[src/rtl/btn_stepper.sv]
// Two-button track stepper: synchronise, debounce, then a press FSM that emits inc/dec pulses.
// Define BTN_STEPPER_AUTO_REPEAT_EN to enable hold-to-repeat (DELAY/REPEAT states).
module btn_stepper #(
  parameter int DEBOUNCE_CYC     = 500000,
  parameter int REPEAT_DELAY_CYC = 25000000,
  parameter int REPEAT_RATE_CYC  = 5000000
) (
  input  logic clk,
  input  logic rst,
  input  logic btn_up,
  input  logic btn_down,
  output logic inc,
  output logic dec,
  output logic ena,
  output logic held
);

  localparam int              DB_W    = $clog2(DEBOUNCE_CYC) + 1;
  localparam logic [DB_W-1:0] DB_LAST = DB_W'(DEBOUNCE_CYC - 1);

  if (DEBOUNCE_CYC < 2 || REPEAT_DELAY_CYC < 2 || REPEAT_RATE_CYC < 2) begin : g_bad_cfg
    $error("btn_stepper: all cycle parameters must be >= 2");
  end

  typedef enum logic [2:0] {
    S_IDLE,
    S_PRESS,
    S_DELAY,
    S_REPEAT,
    S_RELEASE
  } state_t;

  // Bit 0 carries btn_up, bit 1 carries btn_down throughout.
  logic [1:0]      sync1_q, sync1_d;
  logic [1:0]      sync2_q, sync2_d;
  logic [1:0]      deb_q, deb_d;
  logic [DB_W-1:0] db_cnt_q [2];
  logic [DB_W-1:0] db_cnt_d [2];

  state_t state_q, state_d;
  logic   dir_q, dir_d;
  logic   inc_q, inc_d;
  logic   dec_q, dec_d;
  logic   ena_q, ena_d;
  logic   held_q, held_d;
  logic   pulse;
  logic   lat_now, opp_now;

`ifdef BTN_STEPPER_AUTO_REPEAT_EN
  localparam int RPT_MAX = (REPEAT_DELAY_CYC > REPEAT_RATE_CYC) ? REPEAT_DELAY_CYC
                                                                 : REPEAT_RATE_CYC;
  localparam int              RPT_W     = $clog2(RPT_MAX);
  localparam logic [RPT_W-1:0] RPT_DELAY = RPT_W'(REPEAT_DELAY_CYC - 1);
  localparam logic [RPT_W-1:0] RPT_RATE  = RPT_W'(REPEAT_RATE_CYC - 1);

  logic [RPT_W-1:0] rpt_q, rpt_d;
`endif

  assign sync1_d = {btn_down, btn_up};
  assign sync2_d = sync1_q;

  // NOTE: every always_comb output gets a default first so no path leaves it unassigned (no latch).
  always_comb begin
    deb_d = deb_q;
    for (int i = 0; i < 2; i++) begin
      db_cnt_d[i] = '0;
      if (sync2_q[i] != deb_q[i]) begin
        if (db_cnt_q[i] == DB_LAST) begin
          deb_d[i] = ~deb_q[i];
        end else begin
          db_cnt_d[i] = db_cnt_q[i] + 1'b1;
        end
      end
    end
  end

  // Abort conditions look at the level being accepted this cycle, so a change
  // that lands on a pulse cycle already suppresses that pulse.
  assign lat_now = deb_d[dir_q];
  assign opp_now = deb_d[~dir_q];

  always_comb begin
    state_d = state_q;
    dir_d   = dir_q;
    pulse   = 1'b0;
`ifdef BTN_STEPPER_AUTO_REPEAT_EN
    rpt_d   = rpt_q;
`endif
    case (state_q)
      S_IDLE: begin
        if (deb_q[0] ^ deb_q[1]) begin
          state_d = S_PRESS;
          dir_d   = deb_q[1];
        end
      end
      S_PRESS: begin
        if (!lat_now) begin
          state_d = S_IDLE;
        end else if (opp_now) begin
          state_d = S_RELEASE;
        end else begin
          pulse = 1'b1;
`ifdef BTN_STEPPER_AUTO_REPEAT_EN
          state_d = S_DELAY;
          rpt_d   = RPT_DELAY;
`else
          state_d = S_RELEASE;
`endif
        end
      end
`ifdef BTN_STEPPER_AUTO_REPEAT_EN
      S_DELAY, S_REPEAT: begin
        if (!lat_now) begin
          state_d = S_IDLE;
        end else if (opp_now) begin
          state_d = S_RELEASE;
        end else if (rpt_q == '0) begin
          // Reload on the pulse cycle itself so the period never drifts.
          pulse   = 1'b1;
          state_d = S_REPEAT;
          rpt_d   = RPT_RATE;
        end else begin
          rpt_d = rpt_q - 1'b1;
        end
      end
`endif
      S_RELEASE: begin
        if (deb_q == 2'b00) state_d = S_IDLE;
      end
      default: state_d = S_IDLE;
    endcase
  end

  assign inc_d  = pulse & ~dir_q;
  assign dec_d  = pulse & dir_q;
  assign ena_d  = pulse;
  assign held_d = (state_q == S_PRESS) || (state_q == S_DELAY) || (state_q == S_REPEAT);

  // NOTE: sequential state uses non-blocking assignments so all flops update from pre-edge values.
  always_ff @(posedge clk) begin
    if (rst) begin
      sync1_q     <= '0;
      sync2_q     <= '0;
      deb_q       <= '0;
      db_cnt_q[0] <= '0;
      db_cnt_q[1] <= '0;
      state_q     <= S_IDLE;
      dir_q       <= 1'b0;
      inc_q       <= 1'b0;
      dec_q       <= 1'b0;
      ena_q       <= 1'b0;
      held_q      <= 1'b0;
`ifdef BTN_STEPPER_AUTO_REPEAT_EN
      rpt_q       <= '0;
`endif
    end else begin
      sync1_q     <= sync1_d;
      sync2_q     <= sync2_d;
      deb_q       <= deb_d;
      db_cnt_q[0] <= db_cnt_d[0];
      db_cnt_q[1] <= db_cnt_d[1];
      state_q     <= state_d;
      dir_q       <= dir_d;
      inc_q       <= inc_d;
      dec_q       <= dec_d;
      ena_q       <= ena_d;
      held_q      <= held_d;
`ifdef BTN_STEPPER_AUTO_REPEAT_EN
      rpt_q       <= rpt_d;
`endif
    end
  end

  assign inc  = inc_q;
  assign dec  = dec_q;
  assign ena  = ena_q;
  assign held = held_q;

endmodule
[config.mk]
export PLATFORM = asap7
export DESIGN_NAME = btn_stepper
export DESIGN_NICKNAME = d
export VERILOG_FILES = /design/src/rtl/btn_stepper.sv
export SDC_FILE = /design/constraint.sdc
export NUM_CORES = 1
export LEC_CHECK = 0
export BUFFER_PORTS_ARGS = -buffer_cell BUFx2_ASAP7_75t_R
export CORE_MARGIN = 1.2
export CORE_UTILIZATION = 61
export CORNER = TC
export DETAILED_ROUTE_END_ITERATION = 7
export GPL_TIMING_DRIVEN = 0
export HOLD_SLACK_MARGIN = 5.0
export PLACE_DENSITY = 0.92
export RECOVER_POWER = 50
export SLEW_MARGIN = 20
export SYNTH_ARGS = -nofsm -noshare
export SYNTH_HDL_FRONTEND = slang
export SYNTH_SLANG_ARGS = --single-unit
[constraint.sdc]
# times in ps, capacitances in fF
create_clock -name clk -period 410 [get_ports clk]
set_input_delay 20.5 -clock clk [delete_from_list [all_inputs] [get_ports clk]]
set_output_delay 20.5 -clock clk [all_outputs]
set_load 2 [all_outputs]
# Yosys cells after proc, flatten, opt, wreduce, memory -nomap -nowiden
# Memory sizes are Yosys's and may differ from the RTL's.
# Cells that the tools add are included.
# totals
register_bits	14
ram_bits	40
inputBits	4
out_inout_bits	4
wordCells	62
mem_count	1
# op_classes
n_addsub	2
n_lt_le_gt_ge	2
eq_ne	10
n_mux	24
n_bitwise	8
n_reduce_logical	6
# mem_list
memory	words	word_bits	rd	rd_ports_with_merged_regs	write_ports	line_no	source
db_cnt_q	2	20	2	0	2	37	logic [DB_W-1:0] db_cnt_q [2];
# op_table
operator	n
$mux W20	6
$add A20 B1 Y20 const B	2
$eq A20 B19 Y1 const B	2
$mux W1	14
$mux W3	3
$pmux W3 S3	1
$eq A3 B2 Y1 const B	2
$lt A1 B2 Y1 const B	2
$ne A2 B2 Y1 const B	2
$reduce_and A2 Y1	2
$eq A3 B1 Y1 const B	1
$eq A3 B3 Y1 const B	1
$logic_not A3 Y1	1
$not A1 Y1	3
$and A1 B1 Y1	2
$logic_not A2 Y1	1
$logic_or A1 B1 Y1	2
$ne A1 B1 Y1	2
$or A1 B1 Y1	2
$xor A1 B1 Y1	1

# Logic depth before layout (Yosys ltp)
# Gate-level depths: netlist (run 1).
# logic_depth
depth_word	9
depth_mapped	7
ltp_nobuf	6

# Least setup slack after synthesis (run 1)
# OpenSTA, ideal clock, no wires.
# synth_timing
path_type	register -> register
from	memory db_cnt_q[0][23] (netlist name)
to	memory db_cnt_q[0][37] (netlist name)
setup_time_ps	15.0
arrival_ps	343.7
required_ps	395.0
slack_ps	51.4
stages_incl_launch_ff	7
path_buffers	0
period_less_slack_ps	358.6
cell_sequence	DFFHQNx1 > OR5x1 > OR5x1 > OR4x2 > OR3x1 > XOR2x2 > AND2x4
# synth_rtl
element	line_no
start: declaration	37

==> run metrics, run 1 <==
Netlist Area Pre-Place=33.0 sq um; syn_area_per_cell=0.138 sq um; CTS tree=built; skew final=7.15 ps; post-layout util=71.5%; Peak VDD IR=2.12 mV; row count=26; CTS Buffer Depth=2; Final #Nets=265; clk slew on worst S/H paths=49 ps; top cells by area, synth=DFFHQNx1 (47%), AND3x1 (8.0%), NAND2x1 (5.8%); remaining global-route overflow=0; worst skew pair latency=59 ps; largest fanout on the critical path=7; Reg-to-Reg End=db_cnt_q[0][37]$_SDFF_PP0_; count leader, synth=DFFHQNx1; post-synth cell types=25; Slew Viols, Final=0; cell mode on critical path=OR5x1; RSZ-0062 raised after global routing=false; Routed wire per std cell=1.44 microns; syn nets=243; TritonCTS Buffers=5; CORE AREA=51.2 sq um; H-tree depth=2; Cells after Synth=239; # Post-CTS Setup Buffers=0; xor/xnor share of the synthesized area=6.32%; drt drc=0; Async S/R FF share, synth=0%; Die Y=9.75 microns; post-synthesis sequential area ratio=46.8%; top post-synthesis cells by count=DFFHQNx1 (53), AND3x1 (30), NAND2x1 (22); Worst path max stage delay=71 ps; outcome=complete, no violations; IO buf count=6; P per Cell Area=6780 mW/mm^2; power after layout=0.248 mW; Worst Hold Class=input port to flop; first-pass GRT wire length=805 microns; vias per inst=6.41; largest family of logic cells by synthesized area=simple AND/OR/NAND/NOR gates; Pleak=33.3 nW; Ys Warns=1; vias post-DR=2013; max frequency=2.59 GHz; # IOs=8; Tightest Pin Transition=78.0 ps; Setup TNS=0 ps; share of cells above drive strength 1=27.9%; final wirelength=452 microns; WHS=20.4 ps; post-synthesis adder-cell area fraction=0%; startpoint types=flop; Hold EP=db_cnt_q[0][23]$_SDFF_PP0_; MaxCap Viol Count=0; root buffer cell=BUFx2; Total GRT Usage=6.18%; Final Setup Violations=0; Worst EP required=457 ps; R2R depth=6; Setup Crit Path Kind=flop to flop; Post-synth top flop=DFFHQNx1; simple-gate portion of the synthesized area=36.2%; hold path cells=5; final hold violations=0; die area=95.1 sq um; headroom to the max-slew limit=75.6%; slowest stage cell, crit path=DFFHQNx1; worst setup path start=db_cnt_q[0][23]$_SDFF_PP0_; Final period util=94.1%; clk sinks=53; Final min period=386 ps; Reg2Reg Launch Point=db_cnt_q[0][23]$_SDFF_PP0_; P&R area growth vs syn=10.9%; initial core utilization=64.5%; DRT iter0 DRCs=40; Antenna Violating Nets Remaining=0; vias in the first global route=1992; Seq cells post-synth=53; RD Place Congestion=0.536; Pre-Repair DR Iteration Count=3; Synth top area share=46.8%; FF-to-FF setup slack=24 ps; detailed-placement wirelength estimate=324 microns; CP endpoint kind=flop; CP arrival=432 ps; CP cell instances=OR5x1 -> OR5x1 -> OR4x2 -> OR3x1 -> XOR2x2 -> AND2x4; worst hold start=rst; die width=9.75 microns; diode count=0; compound-gate portion of the synthesized area=6.50%; largest net degree at the start of global routing=17; cell taking the most area after synthesis=DFFHQNx1
## area by class of cell
cell class	instances	area, sq um
inverter	21	0.919
tap	52	1.52
fill	238	14.6
timing repair buffer	15	1.09
clock buffer	7	0.919
sequential	53	15.5
buffer	6	0.437
clock inverter	1	0.0729
multi-input combinational	159	16.2
## report_power, final
group | internal [mW] | total, mW | switching [mW] | leakage (nW)
clock | 0.0421 | 0.0902 | 0.0481 | 1.27
combinational | 0.00267 | 0.00541 | 0.00272 | 20.4
sequential | 0.152 | 0.153 | 0.000610 | 11.6
total | 0.197 | 0.248 | 0.0514 | 33.3
## flip-flops by register name (all words and copies together), names as in the netlist
signal,flops
db_cnt_q,40
deb_q,2
dec,1
dir_q,1
ena,1
held,1
inc,1
state_q,2
sync1_q,2
sync2_q,2
## cells in the final DEF (no fill, tap or decap), drive strengths merged
cell type and instances:
AND5 1, NAND3 2, XOR2 7, OAI22 1, AND2 16, DFFHQN 53, OR3 17, XNOR2 6
AND3 30, NOR2 9, BUF 28, INV 22, AND4 6, OA21 1, AO21 3, OR5 5
OR2 10, NOR3 4, OR4 5, AOI21 1, NAND2 22, OA211 3, OAI21 10
## per-layer routing
metal	share of wire [%]	up-vias	GRT usage [%]	routed length (microns)
M1	-	849	-	-
M2	40	1074	13.2	180
M7	0	-	0	0
M5	2.2	0	1.57	10
M3	52	80	13.2	237
M4	5.5	10	1.76	25
M6	0	0	0	0
## logic make-up after synthesis
kind of cell / count (synthesis)
AOI/OAI and AO/OA: 19
xor gates and xnor gates: 13
buffers and inverters: 27
and+or+nand+nor: 127
DFF: 53
## critical path, delay by kind of cell, from the launching register on
kind	cells	cell delay (ps)
simple gates	5	262
flops	1	71
xor+xnor	1	39
## what timing repair did
action | CTS | global route
hold buffers | 9 | 0
hold endpoints to repair | 8 | 0
resized for setup | 0 | 0
setup endpoints to repair | 0 | 0
## per-stage QoR
| step | setup WS [ps] | cell area (sq um) | cells |
|---|---|---|---|
| 6_report | 24.4 | 36.6 | 314 |
| 5_1_grt | 14.0 | 36.6 | 314 |
| 4_1_cts | 26.1 | 36.6 | 314 |
| 3_5_place_dp | 34.3 | 34.9 | 297 |
| 3_3_place_gp | 37.6 | 34.9 | 297 |
| 2_1_floorplan | 51.4 | 33.0 | 239 |
## how the worst max path moves through the flow
| stage | endpoint | cells past startpoint |
|---|---|---|
| after floorplan | db_cnt_q[0][37]$_SDFF_PP0_ | 6 |
| after global routing | db_cnt_q[0][37]$_SDFF_PP0_ | 6 |
| final | db_cnt_q[0][37]$_SDFF_PP0_ | 6 |
| after CTS | db_cnt_q[0][37]$_SDFF_PP0_ | 6 |
| after detailed placement | db_cnt_q[0][37]$_SDFF_PP0_ | 6 |
| after global placement | db_cnt_q[0][37]$_SDFF_PP0_ | 6 |
Note: power is estimated with default switching activity, not from simulation.
==> inputs of run 2 (changes only) <==
--- a/config.mk
+++ b/config.mk
@@ -6,13 +6,14 @@
 export NUM_CORES = 1
 export LEC_CHECK = 0
 export BUFFER_PORTS_ARGS = -buffer_cell BUFx2_ASAP7_75t_R
+export CORE_ASPECT_RATIO = 1.2
 export CORE_MARGIN = 1.2
 export CORE_UTILIZATION = 61
 export CORNER = TC
 export DETAILED_ROUTE_END_ITERATION = 7
 export GPL_TIMING_DRIVEN = 0
 export HOLD_SLACK_MARGIN = 5.0
-export PLACE_DENSITY = 0.92
+export PLACE_DENSITY = 0.81
 export RECOVER_POWER = 50
 export SLEW_MARGIN = 20
 export SYNTH_ARGS = -nofsm -noshare
==> run metrics, run 2 (synthesized netlist as in run 1, its figures left out) <==
DRT iter0 DRCs=43 (+7.5%); post-layout util=70.0% (-1.5 points); clk sinks=53 (unchanged); FF-to-FF setup slack=31 ps (+7 ps); Design Area, Final=36.4 sq um (-0.56%); largest net degree at the start of global routing=17 (unchanged); CP endpoint kind=flop; cell mode on critical path=OR5x1; slowest stage cell, crit path=DFFHQNx1; Worst Hold Class=input port to flop; placed inst area=35.1 sq um (+0.50%); power after layout=0.224 mW (-9.6%); worst skew pair latency=59 ps (about the same); hold path cells=5 (unchanged); routing usage on M2=13.3% (+0.15 points); Final period util=92.4% (-1.7 points); gr busiest metal=M3; diode count=0 (unchanged); R2R depth=6 (unchanged); vias per inst=6.24 (-2.6%); Biggest register=db_cnt_q; worst hold start=rst; CORE AREA=52.0 sq um (+1.6%); routing usage on M4=2.09% (+0.33 points); die area=95.3 sq um (+0.15%); P per Cell Area=6160 mW/mm^2 (-9.1%); CTS Buffer Depth=2 (unchanged); headroom to the max-slew limit=76.2% (+0.60 points); CP cell instances=OR5x1 -> OR5x1 -> OR4x2 -> OR3x1 -> XOR2x2 -> AND2x4; Routed wire per std cell=1.42 microns (-1.4%); TritonCTS Buffers=5 (unchanged); Setup TNS=0 ps (unchanged); startpoint types=flop; final wirelength=454 microns (+0.44%); IO buf count=6 (unchanged); Peak VDD IR=1.53 mV (-28%); final hold violations=0 (unchanged); drt drc=0 (unchanged); Placed Cells=303 (+2.0%); GR Layer Usage M3=13.4% (+0.18 points); first-pass GRT wire length=779 microns (-3.2%); Worst path max stage delay=70 ps (about the same); P&R area growth vs syn=10.3%; Slew Viols, Final=0 (unchanged); Total GRT Usage=6.34% (+0.16 points); Setup Crit Path Kind=flop to flop; fin cells=320 (+1.9%); remaining global-route overflow=0 (unchanged); largest fanout on the critical path=7 (unchanged); Die Y=10.5 microns (+7.2%); die width=9.11 microns (-6.6%); MaxCap Viol Count=0 (unchanged); max frequency=2.64 GHz (+1.8%); max FFs per register=40 (unchanged); Antenna Violating Nets Remaining=0 (unchanged); # IOs=8 (unchanged); most frequent cells in the layout=DFFHQNx1 (53), AND3x1 (30), BUFx2 (27); share of cells above drive strength 1=27.9% (unchanged); RD Place Congestion=0.518 (-3.2%); row count=29 (+12%); detailed-placement wirelength estimate=333 microns (+2.8%); root buffer cell=BUFx2; clk slew on worst S/H paths=48 ps (about the same); Hold EP=db_cnt_q[0][3]$_SDFF_PP0_; vias in the first global route=1900 (-4.6%); vias post-DR=1998 (-0.75%); Fillers=269 (+13%); Worst EP required=459 ps (+3 ps); skew final=7.28 ps (+0.125 ps); H-tree depth=2 (unchanged); initial core utilization=63.4% (-1.0 points); Reg2Reg Launch Point=db_cnt_q[0][23]$_SDFF_PP0_; CP arrival=428 ps (-4 ps); CTS tree=built; Tightest Pin Transition=76.1 ps (-1.90 ps); Final Setup Violations=0 (unchanged); Reg-to-Reg End=db_cnt_q[0][37]$_SDFF_PP0_; Final #Nets=265 (unchanged); Pre-Repair DR Iteration Count=2 (-1); RSZ-0062 raised after global routing=false; most common cell after layout, fill and taps aside=DFFHQNx1; Pleak=32.6 nW (-2.0%); Final min period=379 ps (-6.91 ps); outcome=complete, no violations
[run 2: cell types whose count changed in the layout (fill, tap and decap cells not counted)]
cell    previous run  this run
BUFx2             26        27
BUFx24             1         0
BUFx4f             1         0
INVx5              0         1
[run 2: what timing repair did]
item / CTS / global route
endpoints found under the hold margin: 8 / 0
setup buffers: 0 / 0
hold buffers: 9 / 0
gates resized for setup: 0 / 0
[run 2: stage by stage]
stage	setup WS (ps)	hold WS, ps
finish	31.3	22.0
CTS	32.6	17.5
global route	23.5	18.3
floorplan	51.4	26.5
detailed placement	37.1	44.0
global placement	36.9	43.1
[run 2: routing by layer]
metal | routed length [microns] | vias up
M7 | 0 | -
M6 | 0 | 0
M5 | 10 | 0
M4 | 20 | 14
M3 | 248 | 50
M2 | 174 | 1085
M1 | - | 849
[run 2: area by class of cell]
type	count	area [sq um]	area share, %
repair buffers	15	1.09	3.00
clock buffers	6	0.437	1.20
clock inverters	2	0.175	0.481
flip-flops and latches	53	15.5	42.5
multi-input cells	159	16.2	44.5
plain buffers	6	0.437	1.20
inverters	21	0.919	2.52
well taps	58	1.69	4.65
[run 2: how the worst max path moves through the flow]
stage | from | endpoint | slack [ps]
after floorplan | db_cnt_q[0][23]$_SDFF_PP0_ | db_cnt_q[0][37]$_SDFF_PP0_ | 51
after global placement | db_cnt_q[0][20]$_SDFF_PP0_ | db_cnt_q[0][37]$_SDFF_PP0_ | 37
after detailed placement | db_cnt_q[0][20]$_SDFF_PP0_ | db_cnt_q[0][37]$_SDFF_PP0_ | 37
after CTS | db_cnt_q[0][23]$_SDFF_PP0_ | db_cnt_q[0][37]$_SDFF_PP0_ | 33
after global routing | db_cnt_q[0][20]$_SDFF_PP0_ | db_cnt_q[0][37]$_SDFF_PP0_ | 24
final | db_cnt_q[0][23]$_SDFF_PP0_ | db_cnt_q[0][37]$_SDFF_PP0_ | 31
[run 2: worst max-delay path: cells and delay by family (launching register included)]
kind | cells | cell delay [ps]
simple gates | 5 | 260
flops | 1 | 70
xor+xnor | 1 | 39
[run 2: power by group]
group          switching (mW)  internal [mW]
Combinational         0.00263        0.00267
Sequential           0.000595          0.152
Clock                  0.0488         0.0176
Total                  0.0520          0.172
